`src/rtl/bcd_a_binario.sv`:
```
// Sequential packed-BCD to unsigned binary converter, one digit per clock, MSD first.
// Start/done handshake: iniciar starts a conversion, terminado pulses once with the result.
module bcd_a_binario #(
    parameter int NUM_DIGITOS = 5,
    parameter int ANCHO_BIN   = 16
) (
    input  logic                     clk,
    input  logic                     rst_n,
    input  logic                     iniciar,
    input  logic [4*NUM_DIGITOS-1:0] bcd_entrada,
    output logic [ANCHO_BIN-1:0]     binario,
    output logic                     terminado,
    output logic                     ocupado,
    output logic                     desborde,
    output logic                     invalido
);

    localparam int ACC_W = 4 * NUM_DIGITOS;
    localparam int CNT_W = $clog2(NUM_DIGITOS + 1);
    localparam logic [CNT_W-1:0] ULTIMO = CNT_W'(NUM_DIGITOS - 1);

    typedef enum logic [1:0] {REPOSO, CONVERTIR, FIN} estado_t;

    estado_t              estado_q, estado_d;
    logic [ACC_W-1:0]     acc_q, acc_d;
    logic [ACC_W-1:0]     desp_q, desp_d;
    logic [CNT_W-1:0]     cnt_q, cnt_d;
    logic                 inval_q, inval_d;
    logic [ANCHO_BIN-1:0] binario_q, binario_d;
    logic                 terminado_q, terminado_d;
    logic                 desborde_q, desborde_d;
    logic                 invalido_q, invalido_d;

    logic [NUM_DIGITOS-1:0] nibble_inval;
    logic                   excede;
    logic [ANCHO_BIN-1:0]   acc_trunc;
    logic [3:0]             digito;

    generate
        for (genvar gi = 0; gi < NUM_DIGITOS; gi++) begin : g_nibble
            assign nibble_inval[gi] = (bcd_entrada[4*gi +: 4] > 4'd9);
        end
        // 10^N < 16^N, so the accumulator never wraps; only the bits above ANCHO_BIN matter.
        if (ACC_W > ANCHO_BIN) begin : g_excede
            assign excede    = |acc_q[ACC_W-1:ANCHO_BIN];
            assign acc_trunc = acc_q[ANCHO_BIN-1:0];
        end else begin : g_sin_excede
            assign excede    = 1'b0;
            assign acc_trunc = ANCHO_BIN'(acc_q);
        end
    endgenerate

    assign digito = desp_q[ACC_W-1 -: 4];

    always_comb begin
        estado_d    = estado_q;
        acc_d       = acc_q;
        desp_d      = desp_q;
        cnt_d       = cnt_q;
        inval_d     = inval_q;
        binario_d   = binario_q;
        terminado_d = 1'b0;
        desborde_d  = desborde_q;
        invalido_d  = invalido_q;
        case (estado_q)
            REPOSO: begin
                if (iniciar) begin
                    desp_d   = bcd_entrada;
                    acc_d    = '0;
                    cnt_d    = '0;
                    inval_d  = |nibble_inval;
                    estado_d = CONVERTIR;
                end
            end
            CONVERTIR: begin
                acc_d  = (acc_q << 3) + (acc_q << 1) + ACC_W'(digito);
                desp_d = desp_q << 4;
                cnt_d  = cnt_q + 1'b1;
                if (cnt_q == ULTIMO) begin
                    estado_d = FIN;
                end
            end
            FIN: begin
                terminado_d = 1'b1;
                estado_d    = REPOSO;
                if (inval_q) begin
                    binario_d  = '0;
                    invalido_d = 1'b1;
                    desborde_d = 1'b0;
                end else if (excede) begin
                    binario_d  = '1;
                    invalido_d = 1'b0;
                    desborde_d = 1'b1;
                end else begin
                    binario_d  = acc_trunc;
                    invalido_d = 1'b0;
                    desborde_d = 1'b0;
                end
            end
            default: estado_d = REPOSO;
        endcase
    end

    always_ff @(posedge clk or negedge rst_n) begin
        if (!rst_n) begin
            estado_q    <= REPOSO;
            acc_q       <= '0;
            desp_q      <= '0;
            cnt_q       <= '0;
            inval_q     <= 1'b0;
            binario_q   <= '0;
            terminado_q <= 1'b0;
            desborde_q  <= 1'b0;
            invalido_q  <= 1'b0;
        end else begin
            estado_q    <= estado_d;
            acc_q       <= acc_d;
            desp_q      <= desp_d;
            cnt_q       <= cnt_d;
            inval_q     <= inval_d;
            binario_q   <= binario_d;
            terminado_q <= terminado_d;
            desborde_q  <= desborde_d;
            invalido_q  <= invalido_d;
        end
    end

    assign binario   = binario_q;
    assign terminado = terminado_q;
    assign ocupado   = (estado_q != REPOSO);
    assign desborde  = desborde_q;
    assign invalido  = invalido_q;

endmodule

```
`config.mk`:
```
export PLATFORM = ihp-sg13g2
export DESIGN_NAME = bcd_a_binario
export DESIGN_NICKNAME = d
export VERILOG_FILES = /design/src/rtl/bcd_a_binario.sv
export SDC_FILE = /design/constraint.sdc
export NUM_CORES = 1
export LEC_CHECK = 0
export BUFFER_PORTS_ARGS = -buffer_cell sg13g2_buf_2
export CELL_PAD_IN_SITES_DETAIL_PLACEMENT = 1
export CELL_PAD_IN_SITES_GLOBAL_PLACEMENT = 2
export CORE_ASPECT_RATIO = 2
export CORE_MARGIN = 30
export CORE_UTILIZATION = 43
export DETAILED_ROUTE_END_ITERATION = 8
export HOLD_SLACK_MARGIN = 0.06
export PLACE_DENSITY_LB_ADDON = 0.1
export SYNTH_ARGS = -nofsm -noshare
export SYNTH_HDL_FRONTEND = slang
export SYNTH_SLANG_ARGS = --single-unit
```
`constraint.sdc`:
```
create_clock -name clk -period 4.8 [get_ports clk]
set_input_delay 0.24 -clock clk [delete_from_list [all_inputs] [get_ports clk]]
set_output_delay 0.24 -clock clk [all_outputs]
set_load 0.02 [all_outputs]
```
==> impl_metrics.json, run 1 <==
{
  "num_rows": 55,
  "seqPwrFrac_pct": 33.2,
  "synthTopCellsByArea": "dfrbpq_1 (34%), o21ai_1 (7.8%), nand2_1 (6.1%)",
  "pin_count": 43,
  "pwr-share-comb_pct": 47.1,
  "grt_max_degree": 17,
  "initial_core_util_pct": 43.6,
  "yosysSeqAreaShare_pct": 33.6,
  "fin_crit_ps": 2070,
  "syn_nets": 714,
  "pwr-share-clk_pct": 19.8,
  "drc": 0,
  "timing.final.ws_setup_ps": 2730,
  "die_w_um": 165,
  "coreArea_um2": 21800,
  "p_leak_uw": 0.692,
  "wirelength_um": 23500,
  "critPathKind": "register to register",
  "cts.htree.levels": 4,
  "syn2layout_area_growth_pct": 9.01,
  "swShare_pct": 38.3,
  "worst_ep_arrival_time_ps": 2240,
  "powerDensity_nw_per_um2": 355,
  "drv_cap": 0,
  "gp_congestion": 0.533,
  "via_per_inst": 6.65,
  "netlist_instances": 691,
  "grt_antenna_before_repair": 0,
  "grt_pass1_wl_um": 36600,
  "clk_pin_slew_ps": 30,
  "synthMuxAreaShare_pct": 0.383,
  "synth_top_cell_by_area": "dfrbpq_1",
  "synth_compound_area_share_pct": 21.5,
  "tightest_slew_ps": 475,
  "stdcell_area_um2": 10300,
  "n_antenna_cell": 0,
  "dp.final_hpwl_um": 18900,
  "ys_seq_elements": 65,
  "synth_comb_area_leader": "simple AND/OR/NAND/NOR gates",
  "portBuffers": 42,
  "drv_fanout": 1,
  "grt_pass1_vias": 5130,
  "syn_area_um2": 9490,
  "finalMaxSlewViolations": 0,
  "fin_nets": 786,
  "die-area_um2": 44600,
  "cts_sinks": 65,
  "drt-initial-drc-count": 424,
  "fin_setup_tns_ps": 0,
  "finalHoldViolations": 0,
  "synthTopCellsByCount": "o21ai_1 (82), nand2_1 (80), dfrbpq_1 (65)",
  "first_pass_iters": 4,
  "yosys_warnings": 1,
  "setup_violations": 0,
  "ys.flop_type": "dfrbpq_1",
  "relSlewSlack_pct": 81.1,
  "clkLatencyLatePin_ps": 290,
  "routed-via-count": 5159,
  "ys_types": 41,
  "synthSimpleGateAreaFrac_pct": 25.8,
  "numCtsBuffers": 17,
  "switchingPower_uw": 1410,
  "timing.final.crit_share_pct": 43.0,
  "start_kind": "register",
  "clockRootBuffer": "buf_8",
  "skew_ps": 8.11,
  "r2r_slack_ps": 2730,
  "fmax_ghz": 0.484,
  "postCtsSetupRepairBufs": 0,
  "yosysMostFrequentCell": "o21ai_1",
  "dieHeight_um": 270,
  "min_path_type": "primary input to async pin",
  "routedWlPerCell_um": 30.3,
  "rsz0062_at_grt": "no",
  "nWellTaps": 0,
  "drtAntennaViolNets": 0,
  "violations": "fanout limit",
  "overflow": 0,
  "syn_avg_cell_area_um2": 13.7,
  "vdd_drop_max_uv": 3270,
  "placed_cell_area_um2": 9510,
  "worstPathRequired_ps": 4980,
  "cts_tree": "done",
  "p_int_uw": 2260,
  "dpl_worst_slack_ps": 2760,
  "hold_buffers": 0,
  "status": "complete, but fails checks",
  "critPathMaxFanout": 8,
  "cts_resized": 0,
  "end_kind": "register",
  "cts_max_path_buffers": 2,
  "yosysTopAreaCellShare_pct": 33.6,
  "drive_above_1_share_pct": 10.2,
  "grtUsageTotal_pct": 7.36,
  "synth_xor_area_share_pct": 7.04
}
layer usage:
metal,track usage [%],part of all wire [%],routed length (um),vias up
Metal4,0.0806,4.3,1010,0
Metal1,-,-,-,2561
Metal3,9.44,37,8640,153
Metal5,0,0,0,-
Metal2,21.1,59,13900,2445
sequential cells by signal (all words and copies together) (netlist names):
| register | count |
|---|---|
| terminado | 1 |
| invalido | 1 |
| estado_q | 2 |
| binario | 16 |
| cnt_q | 3 |
| acc_q | 20 |
| inval_q | 1 |
| desp_q | 20 |
| desborde | 1 |
cell families after synthesis:
group | count (synthesis)
multiplexers | 2
AND/OR/NAND/NOR | 276
flip-flops | 65
buffers and inverters | 101
XOR/XNOR | 46
AO/OA/AOI/OAI | 201
per-stage QoR:
| step | util (%) | cells | hold slack (ps) | power, uW |
|---|---|---|---|---|
| global placement | 43.7 | 744 | 272 | 2900 |
| finish | 47.5 | 776 | 165 | 3670 |
| global route | 47.5 | 776 | 135 | 3930 |
| detailed placement | 43.7 | 744 | 278 | 2950 |
| floorplan | - | 691 | 262 | 2630 |
| CTS | 47.5 | 776 | 141 | 3700 |
worst paths after layout:
path | from | endpoint | depth (start not counted)
worst min register to register | desp_q[13] | desp_q[13] | 2
max in group asynchronous | rst_n | desp_q[15] | 5
min in group clk | bcd_entrada[12] | desp_q[12] | 3
worst min-delay path | rst_n | desborde | 1
worst max register to register | acc_q[10] | acc_q[19] | 12
worst max-delay path | acc_q[10] | acc_q[19] | 12
placed cells by master, fill, tap and decap left out, types with 31 or more instances in the layout:
cell type  instances
o21ai_1           82
nand2_1           80
buf_1             77
dfrbpq_1          65
inv_1             48
a21oi_1           48
buf_2             42
nor2_1            40
xnor2_1           36
a21o_1            31
a22oi_1           31
worst max-delay path: stages (launching register included):
cell and delay, ps:
dfrbpq_1 210, buf_1 170, buf_1 200, buf_1 190
nand2_1 120, inv_1 90, o21ai_1 100, nor4_2 180
o21ai_1 80, and2_2 130, o21ai_1 150, a221oi_1 120
or4_1 220
power by group through the flow:
stage | Combinational [uW] | Sequential, uW | Clock [uW]
final | 1730 | 1220 | 725
after global routing | 1920 | 1240 | 762
after CTS | 1740 | 1220 | 740
after detailed placement | 1730 | 1220 | 0
after global placement | 1690 | 1220 | 0
after floorplan | 1450 | 1180 | 0
final cells by class:
class | count | area (um^2)
Clock inverter | 15 | 81.6
Inverter | 35 | 194
Multi-Input combinational cell | 525 | 5190
Fill cell | 1594 | 11400
Sequential cell | 65 | 3180
Timing Repair Buffer | 119 | 940
Clock buffer | 17 | 749
(Power assumes the default switching activity.)
==> run 2, diff against run 1 <==
Settings changed: CORE_UTILIZATION 43 to 40.
Clock period 4.8 ns to 1.95 ns, I/O delays scaled along.
==> impl_metrics.json, run 2 (synthesis results as in run 1) <==
{
  "cts_tree": "done",
  "finalMaxSlewViolations": 0,
  "vdd_drop_max_uv": 11000,
  "critPathMaxFanout": 6,
  "nFillCells": 1700,
  "nWellTaps": 0,
  "grt_max_degree": 17,
  "critPathKind": "register to register",
  "route.metal4.wl_um": 1170,
  "p_leak_uw": 0.755,
  "grt_pass1_wl_um": 37600,
  "drive_above_1_share_pct": 14.3,
  "skew_ps": 10.6,
  "violations": "fanout limit",
  "final_cell_mix": "o21ai_1 (82), nand2_1 (80), buf_1 (80)",
  "coreArea_um2": 23400,
  "wirelength_um": 24500,
  "drv_fanout": 1,
  "grt_pass1_vias": 5283,
  "end_kind": "register",
  "grtUsageTotal_pct": 7.11,
  "worstPathRequired_ps": 2120,
  "hold_depth": 3,
  "die-area_um2": 46900,
  "crit_chain": "buf_2, nand3b_1, nor2_1, o21ai_1, and3_2, nor4_2, o21ai_1, and2_2, o21ai_1, a221oi_1, or4_1",
  "rsz0062_at_grt": "no",
  "via_per_inst": 6.40,
  "syn2layout_area_growth_pct": 16.8,
  "clkLatencyLatePin_ps": 290,
  "drv_cap": 0,
  "die_w_um": 169,
  "pin_count": 43,
  "cts_sinks": 65,
  "reg2reg_depth": 11,
  "cpMostUsedCell": "o21ai_1",
  "cts.htree.levels": 4,
  "num_rows": 57,
  "final_common_cell": "o21ai_1",
  "dr_wl_metal3_um": 8630,
  "routedWlPerCell_um": 29.5,
  "fin_nets": 840,
  "drtAntennaViolNets": 0,
  "fin_setup_tns_ps": 0,
  "max_stage_delay_ps": 230,
  "first_pass_iters": 4,
  "start_kind": "register",
  "n_antenna_cell": 0,
  "portBuffers": 42,
  "dp.final_hpwl_um": 19800,
  "initial_core_util_pct": 40.6,
  "dieHeight_um": 278,
  "grt_antenna_before_repair": 0,
  "metal2_length_um": 14700,
  "overflow": 0,
  "dpl_worst_slack_ps": 75.1,
  "fin_crit_ps": 1840,
  "clockRootBuffer": "buf_8",
  "drt-initial-drc-count": 342,
  "status": "complete, but fails checks",
  "clk_pin_slew_ps": 30,
  "routed-via-count": 5311,
  "min_path_type": "primary input to register",
  "finalHoldViolations": 0,
  "tightest_slew_ps": 508,
  "drc": 0,
  "cp_slowest_cell": "dfrbpq_1",
  "timing.final.ws_setup_ps": 108,
  "fmax_ghz": 0.543,
  "worst_ep_arrival_time_ps": 2020,
  "powerDensity_nw_per_um2": 849,
  "gp_congestion": 0.528,
  "cts_max_path_buffers": 2,
  "setup_violations": 0,
  "relSlewSlack_pct": 79.7,
  "numCtsBuffers": 17,
  "timing.final.crit_share_pct": 94.5
}
==> run 2: changes by cell type in the layout (fill, tap and decap cells not counted), sizes merged <==
| cell | delta |
|---|---|
| buf | +35 |
| dlygate4sd3 | +19 |
==> run 2: stage by stage <==
stage	instances	util, %	power, uW	area, um^2	hold WS (ps)
floorplan	691	-	6470	9490	195
global placement	775	42.2	7400	9850	272
detailed placement	775	42.2	7530	9850	277
CTS	826	47.0	9400	11000	87.1
global route	830	47.4	10100	11100	106
finish	830	47.4	9410	11100	100
==> run 2: where the power goes <==
group	internal, uW	switching, uW	total, uW
Sequential	2650	337	2980
Combinational	1940	2680	4630
Clock	1250	549	1800
==> run 2: final timing paths <==
check	slack (ps)	endpoint	startpoint
setup / recovery	110	acc_q[19]	acc_q[0]
hold / removal	100	desp_q[12]	bcd_entrada[12]
setup reg to reg	110	acc_q[19]	acc_q[0]
hold reg to reg	280	desp_q[12]	desp_q[12]
max in group asynchronous	920	desp_q[14]	rst_n
min in group asynchronous	390	desp_q[1]	rst_n
==> run 2: critical path, delay by kind of cell, from the launching register on <==
kind	cells	cell delay [ps]
DFF	1	230
and+or+nand+nor	6	870
AOI/OAI and AO/OA	4	490
buffers and inverters	1	130
==> run 2: layer usage <==
metal / GRT usage, % / up-vias / part of all wire [%]
Metal5: 0 / - / 0
Metal4: 0.0862 / 0 / 4.8
Metal3: 8.67 / 155 / 35
Metal2: 21.2 / 2490 / 60
Metal1: - / 2666 / -
==> run 2: cell type report <==
cell class | count | area, um^2 | share of cell area (%)
flip-flops and latches | 65 | 3190 | 28.8
multi-input cells | 525 | 5210 | 47.1
repair buffers | 173 | 1650 | 14.9
clock inverters | 15 | 81.6 | 0.737
inverters | 35 | 196 | 1.77
clock buffers | 17 | 749 | 6.76
==> run 2: timing repair <==
action	in CTS	in global routing
hold buffers	19	0
setup endpoints to repair	0	5
endpoints found under the hold margin	22	0
resized for setup	0	19
setup buffers	0	4
==> run 3, diff against run 2 <==
Settings changed: GPL_ROUTABILITY_DRIVEN set to 0, RECOVER_POWER set to 25.
==> impl_metrics.json, run 3 (synthesis results as in run 1) <==
{
  "route.metal4.wl_um": 971,
  "initial_core_util_pct": 40.6,
  "worst_ep_arrival_time_ps": 2010,
  "cts.htree.levels": 4,
  "grt_pass1_vias": 5283,
  "fin_setup_tns_ps": 0,
  "cts_tree": "done",
  "portBuffers": 42,
  "setup_violations": 0,
  "coreArea_um2": 23400,
  "min_path_type": "primary input to register",
  "dieHeight_um": 278,
  "routed-via-count": 5307,
  "drive_above_1_share_pct": 12.3,
  "clkLatencyLatePin_ps": 290,
  "status": "complete, but fails checks",
  "first_pass_iters": 4,
  "rsz0062_at_grt": "no",
  "final_cell_mix": "buf_1 (97), o21ai_1 (82), nand2_1 (80)",
  "timing.final.crit_share_pct": 94.3,
  "clockRootBuffer": "buf_8",
  "drt-initial-drc-count": 355,
  "critPathMaxFanout": 6,
  "end_kind": "register",
  "p_leak_uw": 0.756,
  "die-area_um2": 46900,
  "pin_count": 43,
  "drv_fanout": 1,
  "nWellTaps": 0,
  "die_w_um": 169,
  "drv_cap": 0,
  "skew_ps": 10.2,
  "drtAntennaViolNets": 0,
  "cts_sinks": 65,
  "powerDensity_nw_per_um2": 851,
  "syn2layout_area_growth_pct": 16.5,
  "critPathKind": "register to register",
  "r2r-start": "acc_q[0]",
  "vdd_drop_max_uv": 11000,
  "metal2_length_um": 14900,
  "startpoint": "acc_q[0]",
  "relSlewSlack_pct": 80.6,
  "finalMaxSlewViolations": 0,
  "numCtsBuffers": 17,
  "fin_nets": 840,
  "routedWlPerCell_um": 29.6,
  "tightest_slew_ps": 487,
  "cts_max_path_buffers": 2,
  "start_kind": "register",
  "dp.final_hpwl_um": 19800,
  "violations": "fanout limit",
  "final_common_cell": "buf_1",
  "finalHoldViolations": 0,
  "grtUsageTotal_pct": 7.11,
  "n_antenna_cell": 0,
  "dr_wl_metal3_um": 8670,
  "worstPathRequired_ps": 2120,
  "via_per_inst": 6.39,
  "fin_hold_ws_ps": 100,
  "grt_max_degree": 17,
  "clk_pin_slew_ps": 30,
  "fmax_ghz": 0.544,
  "drc": 0,
  "grt_antenna_before_repair": 0,
  "overflow": 0,
  "num_rows": 57,
  "fin_crit_ps": 1840,
  "grt_pass1_wl_um": 37600,
  "wirelength_um": 24600,
  "hold_start": "bcd_entrada[12]"
}
## run 3: area by class of cell
type / instances / area [um^2]
clock buffer: 17 / 749
timing repair buffer: 173 / 1610
fill: 1706 / 12300
multi-input combinational: 525 / 5210
sequential: 65 / 3190
inverter: 35 / 196
clock inverter: 15 / 81.6
## run 3: layer usage
metal	GRT usage, %	up-vias	share of wire, %
Metal3	8.67	143	35
Metal4	0.0862	0	4.0
Metal2	21.2	2499	61
Metal1	-	2665	-
Metal5	0	-	0
## run 3: final timing paths
| check | endpoint | depth (start not counted) | slack (ps) |
|---|---|---|---|
| worst min-delay path | desp_q[12] | 3 | 100 |
| min in group asynchronous | desp_q[1] | 2 | 440 |
| max in group asynchronous | desp_q[14] | 5 | 760 |
| worst max register to register | acc_q[19] | 11 | 110 |
| worst min register to register | desp_q[12] | 2 | 280 |
| worst max-delay path | acc_q[19] | 11 | 110 |
## run 3: where the power goes
part           switching [uW]  internal (uW)
logic                    2690           1920
clock network             552           1250
registers                 341           2650
## run 3: timing repair
item / in CTS / in global routing
gates resized for setup: 0 / 19
endpoints found under the setup margin: 0 / 5
setup buffers: 0 / 4
hold buffers: 19 / 0
hold endpoints to repair: 22 / 0
## run 3: stage by stage
stage,total power [uW],utilization [%],worst slack (ps),cell area [um^2],cells
2_1_floorplan,6470,-,323,9490,691
3_3_place_gp,7400,42.2,141,9850,775
3_5_place_dp,7530,42.2,75.1,9850,775
4_1_cts,9400,47.0,90.0,11000,826
5_1_grt,10000,47.3,4.32,11000,830
6_report,9400,47.3,110,11000,830
## run 3: worst max-delay path, cell delays in order (launching register included)
cell and delay, ps:
dfrbpq_1 230, buf_2 130, nand3b_1 130, nor2_1 110, o21ai_1 150, and3_2 150, nor4_2 140, o21ai_1 80
and2_2 120, o21ai_1 130, a221oi_1 120, or4_1 220
